$ cat src/rtl/ps2_pkg.sv
// ps2_pkg: shared set-2 prefix codes, frame length and key event type.
package ps2_pkg;
  localparam logic [7:0] PS2_PFX_EXT = 8'hE0;
  localparam logic [7:0] PS2_PFX_BRK = 8'hF0;
  localparam int PS2_FRAME_BITS = 11;
  typedef struct packed {
    logic ext;
    logic brk;
    logic [7:0] code;
  } key_event_t;
endpackage

$ cat src/rtl/ps2_key_event_rx_if.sv
// ps2_key_event_rx_if: key event stream plus sticky status and error clear.
interface ps2_key_event_rx_if #(parameter int FIFO_DEPTH = 8);
  logic valid, ready, brk, ext, overflow, frame_err, clr_err;
  logic [7:0] code;
  logic [$clog2(FIFO_DEPTH):0] count;
  modport master(output valid, code, brk, ext, count, overflow, frame_err, input ready, clr_err);
  modport slave(input valid, code, brk, ext, count, overflow, frame_err, output ready, clr_err);
endinterface

$ cat src/rtl/ps2_frame_rx.sv
// ps2_frame_rx: synchronises the PS/2 pins, frames 11 bits and checks start/parity/stop.
module ps2_frame_rx import ps2_pkg::*; #(
  parameter int SYNC_STAGES = 3,
  parameter int TIMEOUT_CYC = 50000
) (
  input  logic       clk,
  input  logic       clrn,
  input  logic       ps2_clk,
  input  logic       ps2_data,
  output logic       byte_valid,
  output logic [7:0] data,
  output logic       err
);
  logic [SYNC_STAGES-1:0] ck_s, dt_s;
  logic ck_q, fall, last, ok, tmo_hit, dt;
  logic [3:0] cnt;
  logic [9:0] sr;
  assign dt = dt_s[SYNC_STAGES-1];
  assign fall = ck_q & ~ck_s[SYNC_STAGES-1];
  assign last = fall && cnt == 4'(PS2_FRAME_BITS - 1);
  // sr[0]=start, sr[8:1]=byte, sr[9]=parity once ten bits are in; dt is the stop bit
  assign ok = ~sr[0] & dt & ^sr[9:1];
  assign byte_valid = last & ok;
  assign data = sr[8:1];
  assign err = (last & ~ok) | tmo_hit;
  always_ff @(posedge clk or negedge clrn)
    if (!clrn) begin
      ck_s <= '1;
      dt_s <= '1;
      ck_q <= 1'b1;
      cnt <= '0;
      sr <= '0;
    end else begin
      ck_s <= {ck_s[SYNC_STAGES-2:0], ps2_clk};
      dt_s <= {dt_s[SYNC_STAGES-2:0], ps2_data};
      ck_q <= ck_s[SYNC_STAGES-1];
      if (fall) begin
        sr <= {dt, sr[9:1]};
        cnt <= last ? '0 : cnt + 4'd1;
      end else if (tmo_hit) cnt <= '0;
    end
  if (TIMEOUT_CYC > 0) begin : g_tmo
    localparam int TW = $clog2(TIMEOUT_CYC + 1);
    logic [TW-1:0] tmo;
    always_ff @(posedge clk or negedge clrn)
      if (!clrn) tmo <= '0;
      else tmo <= (fall || cnt == 4'd0) ? '0 : tmo + TW'(1);
    assign tmo_hit = cnt != 4'd0 && !fall && tmo == TW'(TIMEOUT_CYC - 1);
  end else begin : g_no_tmo
    assign tmo_hit = 1'b0;
  end
endmodule

$ cat src/rtl/ps2_key_event_rx.sv
// ps2_key_event_rx: PS/2 set-2 receiver decoding E0/F0 prefixes into key events buffered in a FIFO.
module ps2_key_event_rx import ps2_pkg::*; #(
  parameter int FIFO_DEPTH = 8,
  parameter int SYNC_STAGES = 3,
  parameter int TIMEOUT_CYC = 50000
) (
  input  logic clk,
  input  logic clrn,
  input  logic ps2_clk,
  input  logic ps2_data,
  ps2_key_event_rx_if.master ev
);
  localparam int AW = $clog2(FIFO_DEPTH);
  localparam int CW = AW + 1;
  typedef enum logic [1:0] {IDLE = 2'b00, BRK = 2'b01, EXT = 2'b10, EXT_BRK = 2'b11} dec_st_t;
  dec_st_t st;
  key_event_t mem [FIFO_DEPTH];
  logic [AW-1:0] wp, rp;
  logic [CW-1:0] cnt;
  logic [7:0] b;
  logic bv, ferr, emit, full, push, pop, overflow, frame_err;
  ps2_frame_rx #(.SYNC_STAGES(SYNC_STAGES), .TIMEOUT_CYC(TIMEOUT_CYC)) u_frame (
    .clk(clk), .clrn(clrn), .ps2_clk(ps2_clk), .ps2_data(ps2_data),
    .byte_valid(bv), .data(b), .err(ferr)
  );
  assign emit = bv && b != PS2_PFX_EXT && b != PS2_PFX_BRK;
  assign full = cnt == CW'(FIFO_DEPTH);
  assign pop = ev.valid && ev.ready;
  // a full FIFO still accepts a push when the head leaves in the same cycle
  assign push = emit && (!full || pop);
  assign ev.valid = cnt != '0;
  assign {ev.ext, ev.brk, ev.code} = mem[rp];
  assign ev.count = cnt;
  assign ev.overflow = overflow;
  assign ev.frame_err = frame_err;
  always_ff @(posedge clk or negedge clrn)
    if (!clrn) begin
      st <= IDLE;
      wp <= '0;
      rp <= '0;
      cnt <= '0;
      overflow <= 1'b0;
      frame_err <= 1'b0;
      for (int i = 0; i < FIFO_DEPTH; i++) mem[i] <= '0;
    end else begin
      // st[1] tracks E0 and st[0] tracks F0 so either prefix order lands in EXT_BRK
      if (bv) st <= b == PS2_PFX_EXT ? (st[0] ? EXT_BRK : EXT) :
                    b == PS2_PFX_BRK ? (st[1] ? EXT_BRK : BRK) : IDLE;
      if (push) begin
        mem[wp] <= '{ext: st[1], brk: st[0], code: b};
        wp <= wp + AW'(1);
      end
      if (pop) rp <= rp + AW'(1);
      cnt <= cnt + CW'(push) - CW'(pop);
      overflow <= (emit && full && !pop) | (overflow & ~ev.clr_err);
      frame_err <= ferr | (frame_err & ~ev.clr_err);
    end
endmodule
$ cat src/flat_wrapper.sv
// flat-port wrapper written by rule: the top's interface ports become plain ports
module ps2_key_event_rx_flat import ps2_pkg::*;
#(
  parameter int FIFO_DEPTH = 8,
  parameter int SYNC_STAGES = 3,
  parameter int TIMEOUT_CYC = 50000
)
  (clk, clrn, ps2_clk, ps2_data, ev_valid, ev_code, ev_brk, ev_ext, ev_count, ev_overflow, ev_frame_err, ev_ready, ev_clr_err);
  ps2_key_event_rx_if #(.FIFO_DEPTH(FIFO_DEPTH)) ev_i ();
  input  logic clk;
  input  logic clrn;
  input  logic ps2_clk;
  input  logic ps2_data;
  output wire logic [$bits(ev_i.valid)-1:0] ev_valid;
  output wire logic [$bits(ev_i.code)-1:0] ev_code;
  output wire logic [$bits(ev_i.brk)-1:0] ev_brk;
  output wire logic [$bits(ev_i.ext)-1:0] ev_ext;
  output wire logic [$bits(ev_i.count)-1:0] ev_count;
  output wire logic [$bits(ev_i.overflow)-1:0] ev_overflow;
  output wire logic [$bits(ev_i.frame_err)-1:0] ev_frame_err;
  input wire logic [$bits(ev_i.ready)-1:0] ev_ready;
  input wire logic [$bits(ev_i.clr_err)-1:0] ev_clr_err;
  assign ev_valid = ev_i.valid;
  assign ev_code = ev_i.code;
  assign ev_brk = ev_i.brk;
  assign ev_ext = ev_i.ext;
  assign ev_count = ev_i.count;
  assign ev_overflow = ev_i.overflow;
  assign ev_frame_err = ev_i.frame_err;
  assign ev_i.ready = ev_ready;
  assign ev_i.clr_err = ev_clr_err;
  ps2_key_event_rx #(.FIFO_DEPTH(FIFO_DEPTH), .SYNC_STAGES(SYNC_STAGES), .TIMEOUT_CYC(TIMEOUT_CYC)) u_core (.clk(clk), .clrn(clrn), .ps2_clk(ps2_clk), .ps2_data(ps2_data), .ev(ev_i));
endmodule
$ cat config.mk
export PLATFORM = asap7
export DESIGN_NAME = ps2_key_event_rx_flat
export DESIGN_NICKNAME = d
export VERILOG_FILES = /design/src/rtl/ps2_pkg.sv /design/src/rtl/ps2_key_event_rx_if.sv /design/src/rtl/ps2_frame_rx.sv /design/src/rtl/ps2_key_event_rx.sv /design/src/flat_wrapper.sv
export SDC_FILE = /design/constraint.sdc
export NUM_CORES = 1
export LEC_CHECK = 0
export ABC_AREA = 1
export BUFFER_PORTS_ARGS = -buffer_cell BUFx2_ASAP7_75t_R
export CAP_MARGIN = 10
export CORE_MARGIN = 0.75
export CORE_UTILIZATION = 45
export CORNER = TC
export CTS_CLUSTER_DIAMETER = 20
export DETAILED_ROUTE_END_ITERATION = 6
export SYNTH_ARGS = -nofsm -noshare
export SYNTH_HDL_FRONTEND = slang
export SYNTH_SLANG_ARGS = --single-unit
$ cat constraint.sdc
# times in ps, capacitances in fF
create_clock -name clk -period 430 [get_ports clk]
set_input_delay 64.5 -clock clk [delete_from_list [all_inputs] [get_ports clk]]
set_output_delay 64.5 -clock clk [all_outputs]
set_load 10 [all_outputs]
# --- After elaboration in Yosys (flattened, before gate mapping) ---
# Cells that the tools add are included.
classes:
  n_addsub: 6
  n_lt_le_gt_ge: 3
  n_eq_ne: 7
  muxes: 14
  bitwise_logic: 16
  reduce_logical: 20
op_table:
  columns: ["cell", "count"]
  rows:
  - ["$bwmux 80", 1]
  - ["$bmux 10 s3", 1]
  - ["$demux 10 s3", 1]
  - ["$mux 10", 3]
  - ["$add 16x1->16 const B", 1]
  - ["$eq 16x16->1 const B", 1]
  - ["$eq 8x8->1 const B", 2]
  - ["$mux 16", 1]
  - ["$ne 8x8->1 const B", 2]
  - ["$mux 4", 3]
  - ["$logic_and 1x1->1", 10]
  - ["$reduce_xor 9->1", 1]
  - ["$eq 4x4->1 const B", 2]
  - ["$ge 4x4->1 const B", 2]
  - ["$not 3->4", 2]
  - ["$reduce_bool 4->1", 2]
  - ["$and 1x1->1", 7]
  - ["$add 3x1->3 const B", 2]
  - ["$mux 2", 3]
  - ["$add 4x1->4", 1]
  - ["$add 4x1->4 const B", 1]
  - ["$logic_not 4->1", 1]
  - ["$lt 4x1->1 const B", 1]
  - ["$not 1->1", 4]
  - ["6 further kinds", 11]
totals:
  ff_bits: 131
  output_inout_bits: 17
  wordCells: 102

# --- Depth between registers and ports, before layout ---
# Gate-level depths: netlist (run 1).
depth:
  depth_word: 9
  mapped_depth: 14
  mapped_depth_nobuf: 11

# --- Modules after synthesis ---
# From an unflattened synthesis (run 1), not the netlist that was laid out.
unflattened:
  cells_unflattened: 669
  hier_area_um2: 102.250
modules_own_cells:
  columns: ["module", "n_inst", "cells_per_inst", "area_per_inst_um2", "seq_area_each_um2"]
  rows:
  - ["ps2_key_event_rx", 1, 475, 73.950, 35.634]
  - ["ps2_frame_rx", 1, 194, 28.300, 14.026]

# --- Least setup slack after synthesis (run 1) ---
# OpenSTA, ideal clock, no wires.
synth_timing:
  path_kind: "reg2reg"
  startpoint: "reg u_core.cnt[2] (netlist: u_core.ev.count[2])"
  endpoint: "reg u_core.cnt[2] (netlist: u_core.ev.count[2])"
  setup_ps: 19.0
  arrival_ps: 357.3
  required_ps: 411.0
  setup_slack_ps: 53.8
  path_stages_with_launch: 9
  period_less_slack_ps: 376.2
  cell_sequence: "DFFASRHQNx1 > INVx1 > OR4x1 > BUFx2 > AND3x1 > AO21x1 > NAND3x1 > FAx1 > XNOR2x2"
synth_between:
  elab_chain_len: 6
  word_cells_on_any_way: 8
  classes_between: "add/sub: 2; eq/ne: 1; reduce/logical: 5"
synth_lines:
  columns: ["item", "line_no", "text"]
  rows:
  - ["start: declaration", "ps2_key_event_rx.sv:19", "logic [CW-1:0] cnt;"]
  - ["start signal: assignment", "ps2_key_event_rx.sv:54", "cnt <= cnt + CW'(push) - CW'(pop);"]
  - ["$reduce_bool 4->1 (*)", "ps2_key_event_rx.sv:31", "assign ev.valid = cnt != '0;"]
  - ["named net ev_valid", "flat_wrapper.sv:14", "output wire logic [$bits(ev_i.valid)-1:0] ev_valid;"]
  - ["$logic_and 1x1->1 (*)", "ps2_key_event_rx.sv:28", "assign pop = ev.valid && ev.ready;"]
  - ["$logic_or 1x1->1", "ps2_key_event_rx.sv:30", "assign push = emit && (!full || pop);"]
  - ["$logic_and 1x1->1", "ps2_key_event_rx.sv:30", null]
  - ["$add 4x1->4", "ps2_key_event_rx.sv:54", null]
  - ["$sub 4x1->4 (*)", "ps2_key_event_rx.sv:54", null]
# The timed path passes the listed nets; every way through them passes the cells marked *.
# A chain may end at the register's enable or synchronous reset.

# --- Final worst setup path (run 1) ---
layout_timing:
  startpoint: "reg u_core.rp[0]"
  endpoint: "out ev_code[3]"
layout_between:
  elab_chain_len: 4
layout_lines:
  columns: ["item", "line_no", "text"]
  rows:
  - ["start: declaration", "ps2_key_event_rx.sv:18", "logic [AW-1:0] wp, rp;"]
  - ["start signal: assignment", "ps2_key_event_rx.sv:53", "if (pop) rp <= rp + AW'(1);"]
  - ["$not 3->4 (not written as such)", "ps2_key_event_rx.sv:32", "assign {ev.ext, ev.brk, ev.code} = mem[rp];"]
  - ["$bmux 10 s3", "ps2_key_event_rx.sv:32", null]
  - ["$mux 10 (not written as such) (2 in series)", "ps2_key_event_rx.sv:32", null]
  - ["end: declaration", "flat_wrapper.sv:15", "output wire logic [$bits(ev_i.code)-1:0] ev_code;"]
# Every way passes these cells. The select of a mux whose other input is x is not followed.

==> flow_summary.json, run 1 <==
{
  "status": "finished, final reports clean",
  "crit_path_max_incr_delay_ps": 80,
  "wl_per_cell_um": 2.15,
  "grt_max_degree": 72,
  "final_cell_mix": "DFFASRHQNx1 (131), TIEHIx1 (131), INVx1 (116)",
  "drtPass1Iterations": 6,
  "cp_slowest_cell": "DFFASRHQNx1",
  "grt_overflow_total": 0,
  "detail_route.iter0.violations": 194,
  "max_clock_freq_ghz": 2.40,
  "drt-total-wl_um": 2210,
  "period_minus_slack_ps": 417,
  "cts.htree.levels": 4,
  "hold_viol": 0,
  "dp_hpwl_um": 1550,
  "reg2regPathDepth": 11,
  "ys_ff_latch": 131,
  "critPathLaunchType": "register",
  "rows": 57,
  "p_leak_nw": 84.3,
  "syn_inst": 736,
  "cts_tree": "built",
  "worst-setup-path-type": "register to output port",
  "worstSetupEndpointType": "output port",
  "cp_common_cell": "AO21x1",
  "syn_avg_cell_area_um2": 0.149,
  "antenna_left": 0,
  "dp_cells": 984,
  "setup_viol": 0,
  "fin_setup_tns_ps": 0,
  "drive_gt1_share_pct": 17.8,
  "power_mw": 1.30,
  "port_buffers": 22,
  "dieArea_um2": 292,
  "post-route-drc-count": 0,
  "place.gp.congestion": 0.553,
  "num_io_pins": 23,
  "hold_ws_ps": 9.17,
  "num_vias": 7136,
  "start_util_pct": 45.8,
  "post_synth_num_cell_types": 35,
  "track_usage_pct": 9.37,
  "ir_drop_mv": 4.30,
  "whs_endpoint": "u_core.ev.overflow",
  "ys_seq_area_share_pct": 45.3,
  "tightest_slew_ps": 231,
  "maxCapViolCount": 0,
  "dieHeight_um": 17.1,
  "core_um2": 239,
  "r2r_start": "u_core.u_frame.sr[7]",
  "cp.arrival_ps": 352,
  "clk_pin_slew_worst_paths_ps": 16,
  "critPathMaxFanout": 19,
  "r2r-end": "u_core.mem[78]",
  "grt_pass1_vias": 6520,
  "final_util_pct": 51.5,
  "cts_root_buffer": "BUFx4",
  "cp-startpoint": "u_core.rp[0]",
  "power.density_nw_per_um2": 10500,
  "antenna_cells": 0,
  "r2r_slack_ps": 26,
  "grt_pass1_wl_um": 3490,
  "rsz0062_at_grt": "no",
  "nets": 905,
  "slew_viol_final": 0,
  "post_drt_via_cell_ratio": 6.96,
  "hold_depth": 3,
  "slew-limit-headroom_pct": 27.7,
  "syn-cell-area_um2": 110,
  "die_w_um": 17.1,
  "fin_cells": 1025,
  "crit_chain": "BUFx3 > AO21x1 > AOI21x1 > AO221x1 > AO21x1 > BUFx2",
  "clk_path_buf_depth": 2,
  "finalClockSkew_ps": 7.01,
  "cp_data_required_time_ps": 366,
  "clock_sinks": 131,
  "hold_path_class": "primary input to register",
  "hp-start": "ev_clr_err",
  "cts-buffers-inserted": 17,
  "yosys_warnings": 1,
  "area_growth_pct": 12.6,
  "clock_latency_ps": 85,
  "finalCritPeriodShare_pct": 97.0
}
[cells in the mapped netlist (all sizes together)]
master / n / area, um^2
NAND3: 44 / 7.19
AO32: 3 / 0.350
AO221: 20 / 2.92
AO22: 2 / 0.262
TIEHI: 1 / 0.0437
AO21: 52 / 4.55
OR3: 3 / 0.262
XOR2: 11 / 1.81
AND5: 1 / 0.117
NAND2: 79 / 7.03
AND3: 23 / 2.01
OA22: 9 / 1.31
INV: 124 / 5.60
OA21: 24 / 2.45
OAI21: 87 / 10.1
OR4: 1 / 0.102
AND2: 10 / 0.875
NOR2: 34 / 2.97
AOI221: 1 / 0.204
XNOR2: 5 / 0.831
AND4: 3 / 0.306
BUF: 49 / 6.05
FA: 1 / 0.204
AOI21: 17 / 1.98
NOR3: 1 / 0.292
DFFASRHQN: 131 / 49.7
[power breakdown]
| part | switching [mW] | leakage (nW) | total (mW) | internal, mW |
|---|---|---|---|---|
| clock network | 0.164 | 7.30 | 0.369 | 0.205 |
| registers | 0.0355 | 20.7 | 0.324 | 0.288 |
| logic | 0.397 | 56.3 | 0.606 | 0.208 |
| total | 0.597 | 84.3 | 1.30 | 0.702 |
[sequential cells by signal (all words and copies together), names as in the netlist, 3 cells and up]
| signal | cells |
|---|---|
| u_core.u_frame.cnt | 4 |
| u_core.u_frame.sr | 10 |
| u_core.u_frame.dt_s | 3 |
| u_core.wp | 3 |
| u_core.u_frame.g_tmo.tmo | 16 |
| u_core.ev.count | 4 |
| u_core.u_frame.ck_s | 3 |
| u_core.rp | 3 |
| u_core.mem | 80 |
[worst max-delay path: cells and delay by family (launching register included)]
kind | cells | cell delay (ps)
compound gates | 4 | 99
buf+inv | 2 | 86
flops | 1 | 80
[metal layers]
| layer | routed length, um | GRT usage, % | vias to the layer above |
|---|---|---|---|
| M4 | 196 | 2.55 | 25 |
| M5 | 23 | 1.47 | 0 |
| M7 | 0 | 0 | - |
| M2 | 885 | 22.9 | 4144 |
| M6 | 0 | 0 | 0 |
| M1 | - | - | 2583 |
| M3 | 1100 | 18.9 | 384 |
[stage by stage]
| step | worst slack (ps) | area, um^2 |
|---|---|---|
| floorplan | 53.8 | 115 |
| global placement | 33.9 | 117 |
| detailed placement | 28.5 | 117 |
| CTS | -6.48 | 123 |
| global route | 0.823 | 123 |
| finish | 13.0 | 123 |
[cell type report]
type	instances	area (um^2)
Inverter	124	5.63
Sequential cell	131	49.7
Fill cell	1225	116
Clock buffer	20	3.95
Multi-Input combinational cell	432	48.4
Timing Repair Buffer	61	5.26
Clock inverter	12	1.37
Tap cell	114	3.32
Tie cell	131	5.73
[what timing repair did]
item | 4_1_cts | 5_1_grt
hold buffers | 4 | 1
setup buffers | 0 | 3
resized for setup | 3 | 6
gates cloned | 0 | 1
pin swaps | 0 | 1
setup endpoints to repair | 10 | 10
endpoints found under the hold margin | 2 | 3
[logic make-up (layout without fill, tap and decap cells)]
kind of cell / after synthesis / count (layout) / share of synthesized area, %
buffers and inverters: 173 / 217 / 10.6
other: 1 / 131 / 0.0399
XOR/XNOR: 16 / 16 / 2.41
flip-flops: 131 / 131 / 45.3
AND/OR/NAND/NOR: 199 / 200 / 19.3
AO/OA/AOI/OAI: 215 / 215 / 22.1
adder cells (fa/ha/maj): 1 / 1 / 0.186
[worst max-delay path by stage]
| stage | slack (ps) | depth (start not counted) | endpoint |
|---|---|---|---|
| after floorplan | 54 | 8 | u_core.ev.count[2] |
| after global placement | 34 | 11 | u_core.mem[78] |
| after detailed placement | 29 | 11 | u_core.mem[59] |
| after CTS | -6 | 4 | ev_code[4] |
| after global routing | 0.8 | 6 | ev_code[3] |
| final | 13 | 6 | ev_code[3] |
No activity file was read; power rests on OpenSTA's default activity.
==> run 2: changes to the inputs <==
--- a/config.mk
+++ b/config.mk
@@ -13,6 +13,7 @@
 export CORNER = TC
 export CTS_CLUSTER_DIAMETER = 20
 export DETAILED_ROUTE_END_ITERATION = 6
+export MAX_ROUTING_LAYER = M5
 export SYNTH_ARGS = -nofsm -noshare
 export SYNTH_HDL_FRONTEND = slang
 export SYNTH_SLANG_ARGS = --single-unit
==> flow_summary.json, run 2 (same netlist as run 1, synthesis figures left out) <==
{
  "p_leak_nw": 85.0,
  "drive_gt1_share_pct": 18.1,
  "place.gp.congestion": 0.592,
  "port_buffers": 22,
  "grt_max_degree": 75,
  "worst-setup-path-type": "register to output port",
  "cts_tree": "built",
  "slew-limit-headroom_pct": 28.2,
  "critPathMaxFanout": 21,
  "dieHeight_um": 17.1,
  "slew_viol_final": 0,
  "setup_viol": 0,
  "power.density_nw_per_um2": 10700,
  "hold_path_class": "primary input to register",
  "area_growth_pct": 12.9,
  "wl_m2_um": 863,
  "die_w_um": 17.1,
  "ff_latch_area_um2": 49.7,
  "maxCapViolCount": 0,
  "drt-total-wl_um": 2220,
  "ir_drop_mv": 3.67,
  "pwr-share-comb_pct": 46.1,
  "p_int_mw": 0.735,
  "post-route-drc-count": 0,
  "nets": 907,
  "wl_per_cell_um": 2.16,
  "clk_pin_slew_worst_paths_ps": 15,
  "cts.htree.levels": 4,
  "grt_pass1_vias": 6537,
  "period_minus_slack_ps": 418,
  "route.m4.wl_um": 213,
  "largest_register_ffs": 80,
  "num_vias": 7086,
  "rows": 57,
  "cts_root_buffer": "BUFx4",
  "fin_setup_tns_ps": 0,
  "grt_pass1_wl_um": 3520,
  "status": "finished, final reports clean",
  "rsz0062_at_grt": "no",
  "cp.arrival_ps": 354,
  "cp_data_required_time_ps": 366,
  "finalCritPeriodShare_pct": 97.3,
  "hold_viol": 0,
  "start_util_pct": 45.8,
  "final_cell_mix": "DFFASRHQNx1 (131), TIEHIx1 (131), INVx1 (116)",
  "fillers": 1234,
  "clock_latency_ps": 87,
  "post_drt_via_cell_ratio": 6.90,
  "swShare_pct": 44.5,
  "track_usage_pct": 12.3,
  "max_clock_freq_ghz": 2.39,
  "detail_route.iter0.violations": 147,
  "power.switching_mw": 0.589,
  "pwr-share-seq_pct": 24.5,
  "core_um2": 239,
  "clk_path_buf_depth": 2,
  "route.m3.wl_um": 1110,
  "drtPass1Iterations": 4,
  "reg_top3": "u_core.mem: 80 flops, u_core.u_frame.g_tmo.tmo: 16 flops, u_core.u_frame.sr: 10 flops",
  "fin_cells": 1027,
  "regMostFlops": "u_core.mem",
  "worstSetupEndpointType": "output port",
  "critPathLaunchType": "register",
  "antenna_left": 0,
  "tightest_slew_ps": 230,
  "p_clk_share_pct": 29.4,
  "grt_overflow_total": 0,
  "multi_input_area_um2": 48.4,
  "dieArea_um2": 292,
  "cts-buffers-inserted": 17,
  "num_io_pins": 23,
  "antenna_cells": 0,
  "dp_hpwl_um": 1550,
  "clock_sinks": 131,
  "finalClockSkew_ps": 8.91,
  "dp_cells": 985
}
==> run 2: changes by cell type in the layout (fill, tap and decap cells not counted) <==
cell	before	now
BUFx10	18	20
CKINVDCx5p33	1	0
INVx3	2	3
BUFx3	29	31
BUFx8	1	3
INVx4	4	1
INVx6	3	2
AND3x2	0	1
AND3x1	23	22
==> run 2: metrics by stage <==
step | total power [mW] | utilization [%] | cell area [um^2] | hold WS (ps) | setup WS, ps
global placement | 0.916 | 48.9 | 117 | 48.2 | 25.8
detailed placement | 0.918 | 48.9 | 117 | 49.2 | 20.3
CTS | 1.32 | 51.5 | 123 | 6.80 | 2.98
finish | 1.32 | 51.7 | 124 | 9.85 | 11.7
floorplan | 0.821 | - | 115 | 37.8 | 53.8
global route | 1.37 | 51.7 | 124 | 4.78 | 0.796
==> run 2: final cells by class <==
class,count,share of cell area (%)
sequential,131,40.2
tap,114,2.69
timing repair buffer,63,4.40
inverter,124,4.55
tie,131,4.63
multi-input combinational,432,39.2
clock buffer,24,3.81
clock inverter,8,0.601
==> run 2: power groups by stage <==
stage                     clock network (mW)  registers (mW)  logic, mW
after floorplan                            0           0.317      0.504
after global placement                     0           0.329      0.587
after detailed placement                   0           0.330      0.588
after CTS                              0.393           0.326      0.599
after global routing                   0.405           0.327      0.634
final                                  0.390           0.324      0.610
==> run 2: worst max-delay path: stages, from the launching register on <==
cell and delay [ps]:
DFFASRHQNx1 77, BUFx3 31, NOR2x2 36, AO221x1 47, OA22x2 26, BUFx2 37
==> run 2: worst paths after layout <==
path,slack [ps],startpoint,cells after the start,endpoint
min reg2reg,48,u_core.u_frame.dt_s[0],1,u_core.u_frame.dt_s[1]
max,12,u_core.rp[0],5,ev_code[2]
max reg2reg,17,u_core.u_frame.sr[5],11,u_core.mem[30]
min,10,ev_clr_err,3,u_core.ev.overflow
max in group asynchronous,274,clrn,3,u_core.u_frame.g_tmo.tmo[9]
min in group asynchronous,19,clrn,2,u_core.mem[48]
==> run 2: metal layers <==
metal / share of wire, % / global-route usage (%)
M2: 39 / 23.7
M3: 50 / 18.8
M4: 9.6 / 2.15
M5: 1.1 / 1.56
M6: 0 / -
M7: 0 / -
==> run 2: timing repair <==
item / in CTS / in global routing
setup buffers: 0 / 4
hold endpoints to repair: 2 / 2
gates cloned: 1 / 0
pin swaps: 1 / 0
setup endpoints to repair: 10 / 15
gates resized for setup: 9 / 1
hold buffers: 4 / 1
==> run 3: changes to the inputs <==
--- a/config.mk
+++ b/config.mk
@@ -8,9 +8,11 @@
 export ABC_AREA = 1
 export BUFFER_PORTS_ARGS = -buffer_cell BUFx2_ASAP7_75t_R
 export CAP_MARGIN = 10
+export CORE_ASPECT_RATIO = 0.7
 export CORE_MARGIN = 0.75
 export CORE_UTILIZATION = 45
 export CORNER = TC
+export CTS_BUF_LIST = BUFx8_ASAP7_75t_R BUFx16f_ASAP7_75t_R
 export CTS_CLUSTER_DIAMETER = 20
 export DETAILED_ROUTE_END_ITERATION = 6
 export MAX_ROUTING_LAYER = M5
==> flow_summary.json, run 3 (same netlist as run 1, synthesis figures left out) <==
{
  "status": "finished, final reports clean",
  "finalCritPeriodShare_pct": 94.6,
  "dieArea_um2": 293,
  "nets": 900,
  "cp.arrival_ps": 463,
  "clock_sinks": 131,
  "port_buffers": 22,
  "core_um2": 241,
  "drt-total-wl_um": 2200,
  "grt_pass1_wl_um": 3440,
  "cts_root_buffer": "BUFx8",
  "critPathMaxFanout": 40,
  "critPathCapture": "u_core.mem[65]",
  "final_util_pct": 51.2,
  "die_w_um": 20.1,
  "reg2regPathDepth": 12,
  "critPathLaunchType": "register",
  "ff_latch_area_um2": 49.7,
  "dp_cells": 963,
  "cts_tree": "built",
  "num_io_pins": 23,
  "power.density_nw_per_um2": 11200,
  "r2r_start": "u_core.u_frame.sr[6]",
  "dp_hpwl_um": 1570,
  "drive_gt1_share_pct": 17.1,
  "rsz0062_at_grt": "no",
  "cp-startpoint": "u_core.u_frame.sr[6]",
  "cp_data_required_time_ps": 486,
  "period_minus_slack_ps": 407,
  "reg_top3": "u_core.mem: 80 flops, u_core.u_frame.g_tmo.tmo: 16 flops, u_core.u_frame.sr: 10 flops",
  "hold_viol": 0,
  "hold_ws_ps": 4.51,
  "grt_overflow_total": 0,
  "r2r-end": "u_core.mem[65]",
  "ir_drop_mv": 3.97,
  "grt_max_degree": 68,
  "hold_path_class": "primary input to register",
  "area_growth_pct": 12.8,
  "post_drt_via_cell_ratio": 7.19,
  "worst-setup-path-type": "register to register",
  "track_usage_pct": 12.3,
  "fillers": 1232,
  "fin_setup_tns_ps": 0,
  "tightest_slew_ps": 179,
  "finalClockSkew_ps": 6.47,
  "wl_per_cell_um": 2.20,
  "clk_pin_slew_worst_paths_ps": 13,
  "place.gp.congestion": 0.613,
  "placedInstanceArea_um2": 116,
  "r2r_slack_ps": 23,
  "num_vias": 7208,
  "p_leak_nw": 86.1,
  "cts-buffers-inserted": 17,
  "fin_cells": 1002,
  "clock_latency_ps": 79,
  "antenna_cells": 0,
  "detail_route.iter0.violations": 211,
  "regMostFlops": "u_core.mem",
  "final_cell_mix": "DFFASRHQNx1 (131), TIEHIx1 (131), INVx1 (118)",
  "drtPass1Iterations": 3,
  "design_area_um2": 124,
  "antenna_left": 0,
  "wl_m2_um": 928,
  "route.m3.wl_um": 1050,
  "maxCapViolCount": 0,
  "grt_pass1_vias": 6413,
  "largest_register_ffs": 80,
  "rows": 48,
  "dieHeight_um": 14.6,
  "slew-limit-headroom_pct": 44.1,
  "start_util_pct": 45.4,
  "max_clock_freq_ghz": 2.46,
  "setup_viol": 0,
  "route.m4.wl_um": 200,
  "clk_path_buf_depth": 2,
  "cts.htree.levels": 4,
  "post-route-drc-count": 0,
  "multi_input_area_um2": 48.3,
  "worstSetupEndpointType": "register",
  "slew_viol_final": 0
}
[run 3: through the flow]
stage,worst slack [ps],power [mW]
floorplan,53.8,0.821
global placement,14.9,0.913
detailed placement,10.7,0.916
CTS,7.02,1.38
global route,4.62,1.42
finish,23.2,1.38
[run 3: where the power goes]
group	total [mW]	leakage, nW	switching [mW]	internal, mW
Combinational	0.598	55.8	0.388	0.210
Sequential	0.328	20.7	0.0381	0.289
Clock	0.452	9.63	0.177	0.275
[run 3: area by class of cell]
class | instances | area share, %
repair buffers | 57 | 4.05
clock inverters | 15 | 0.908
clock buffers | 17 | 4.29
flip-flops and latches | 131 | 40.2
multi-input cells | 431 | 39.1
tie cells | 131 | 4.64
well taps | 96 | 2.27
inverters | 124 | 4.54
[run 3: timing repair]
action                                 4_1_cts  5_1_grt
hold buffers                                 2        0
endpoints found under the hold margin        2        0
setup buffers                                4        1
gates resized for setup                      3        5
setup endpoints to repair                   10       40
[run 3: worst max-delay path, stage by stage (launching register included)]
cell and delay (ps):
DFFASRHQNx1 81, XOR2x1 40, NOR2x1 17, OAI21x1 16
NAND2x1 18, AOI21x1 20, NAND3x2 26, NOR3x2 24
AND3x1 31, BUFx3 33, INVx8 29, OAI21x1 19
NAND2x1 14
[run 3: how the worst min path moves through the flow]
stage                                 from                     end  slack (ps)  cells past startpoint
global placement    u_core.u_frame.ck_s[0]  u_core.u_frame.ck_s[1]          48                      1
finish                             ps2_clk  u_core.u_frame.ck_s[0]           5                      2
floorplan                             clrn     u_core.u_frame.ck_q          38                      0
CTS                                ps2_clk  u_core.u_frame.ck_s[0]           3                      2
global route                      ps2_data  u_core.u_frame.dt_s[0]           1                      2
detailed placement  u_core.u_frame.dt_s[1]  u_core.u_frame.dt_s[2]          47                      1
[run 3: metal layers]
| metal | vias up | part of all wire, % | track usage (%) |
|---|---|---|---|
| M1 | 2570 | - | - |
| M2 | 4174 | 42 | 24.4 |
| M3 | 433 | 48 | 17.8 |
| M4 | 31 | 9.1 | 2.39 |
| M5 | 0 | 1.2 | 1.87 |
| M6 | 0 | 0 | - |
| M7 | - | 0 | - |
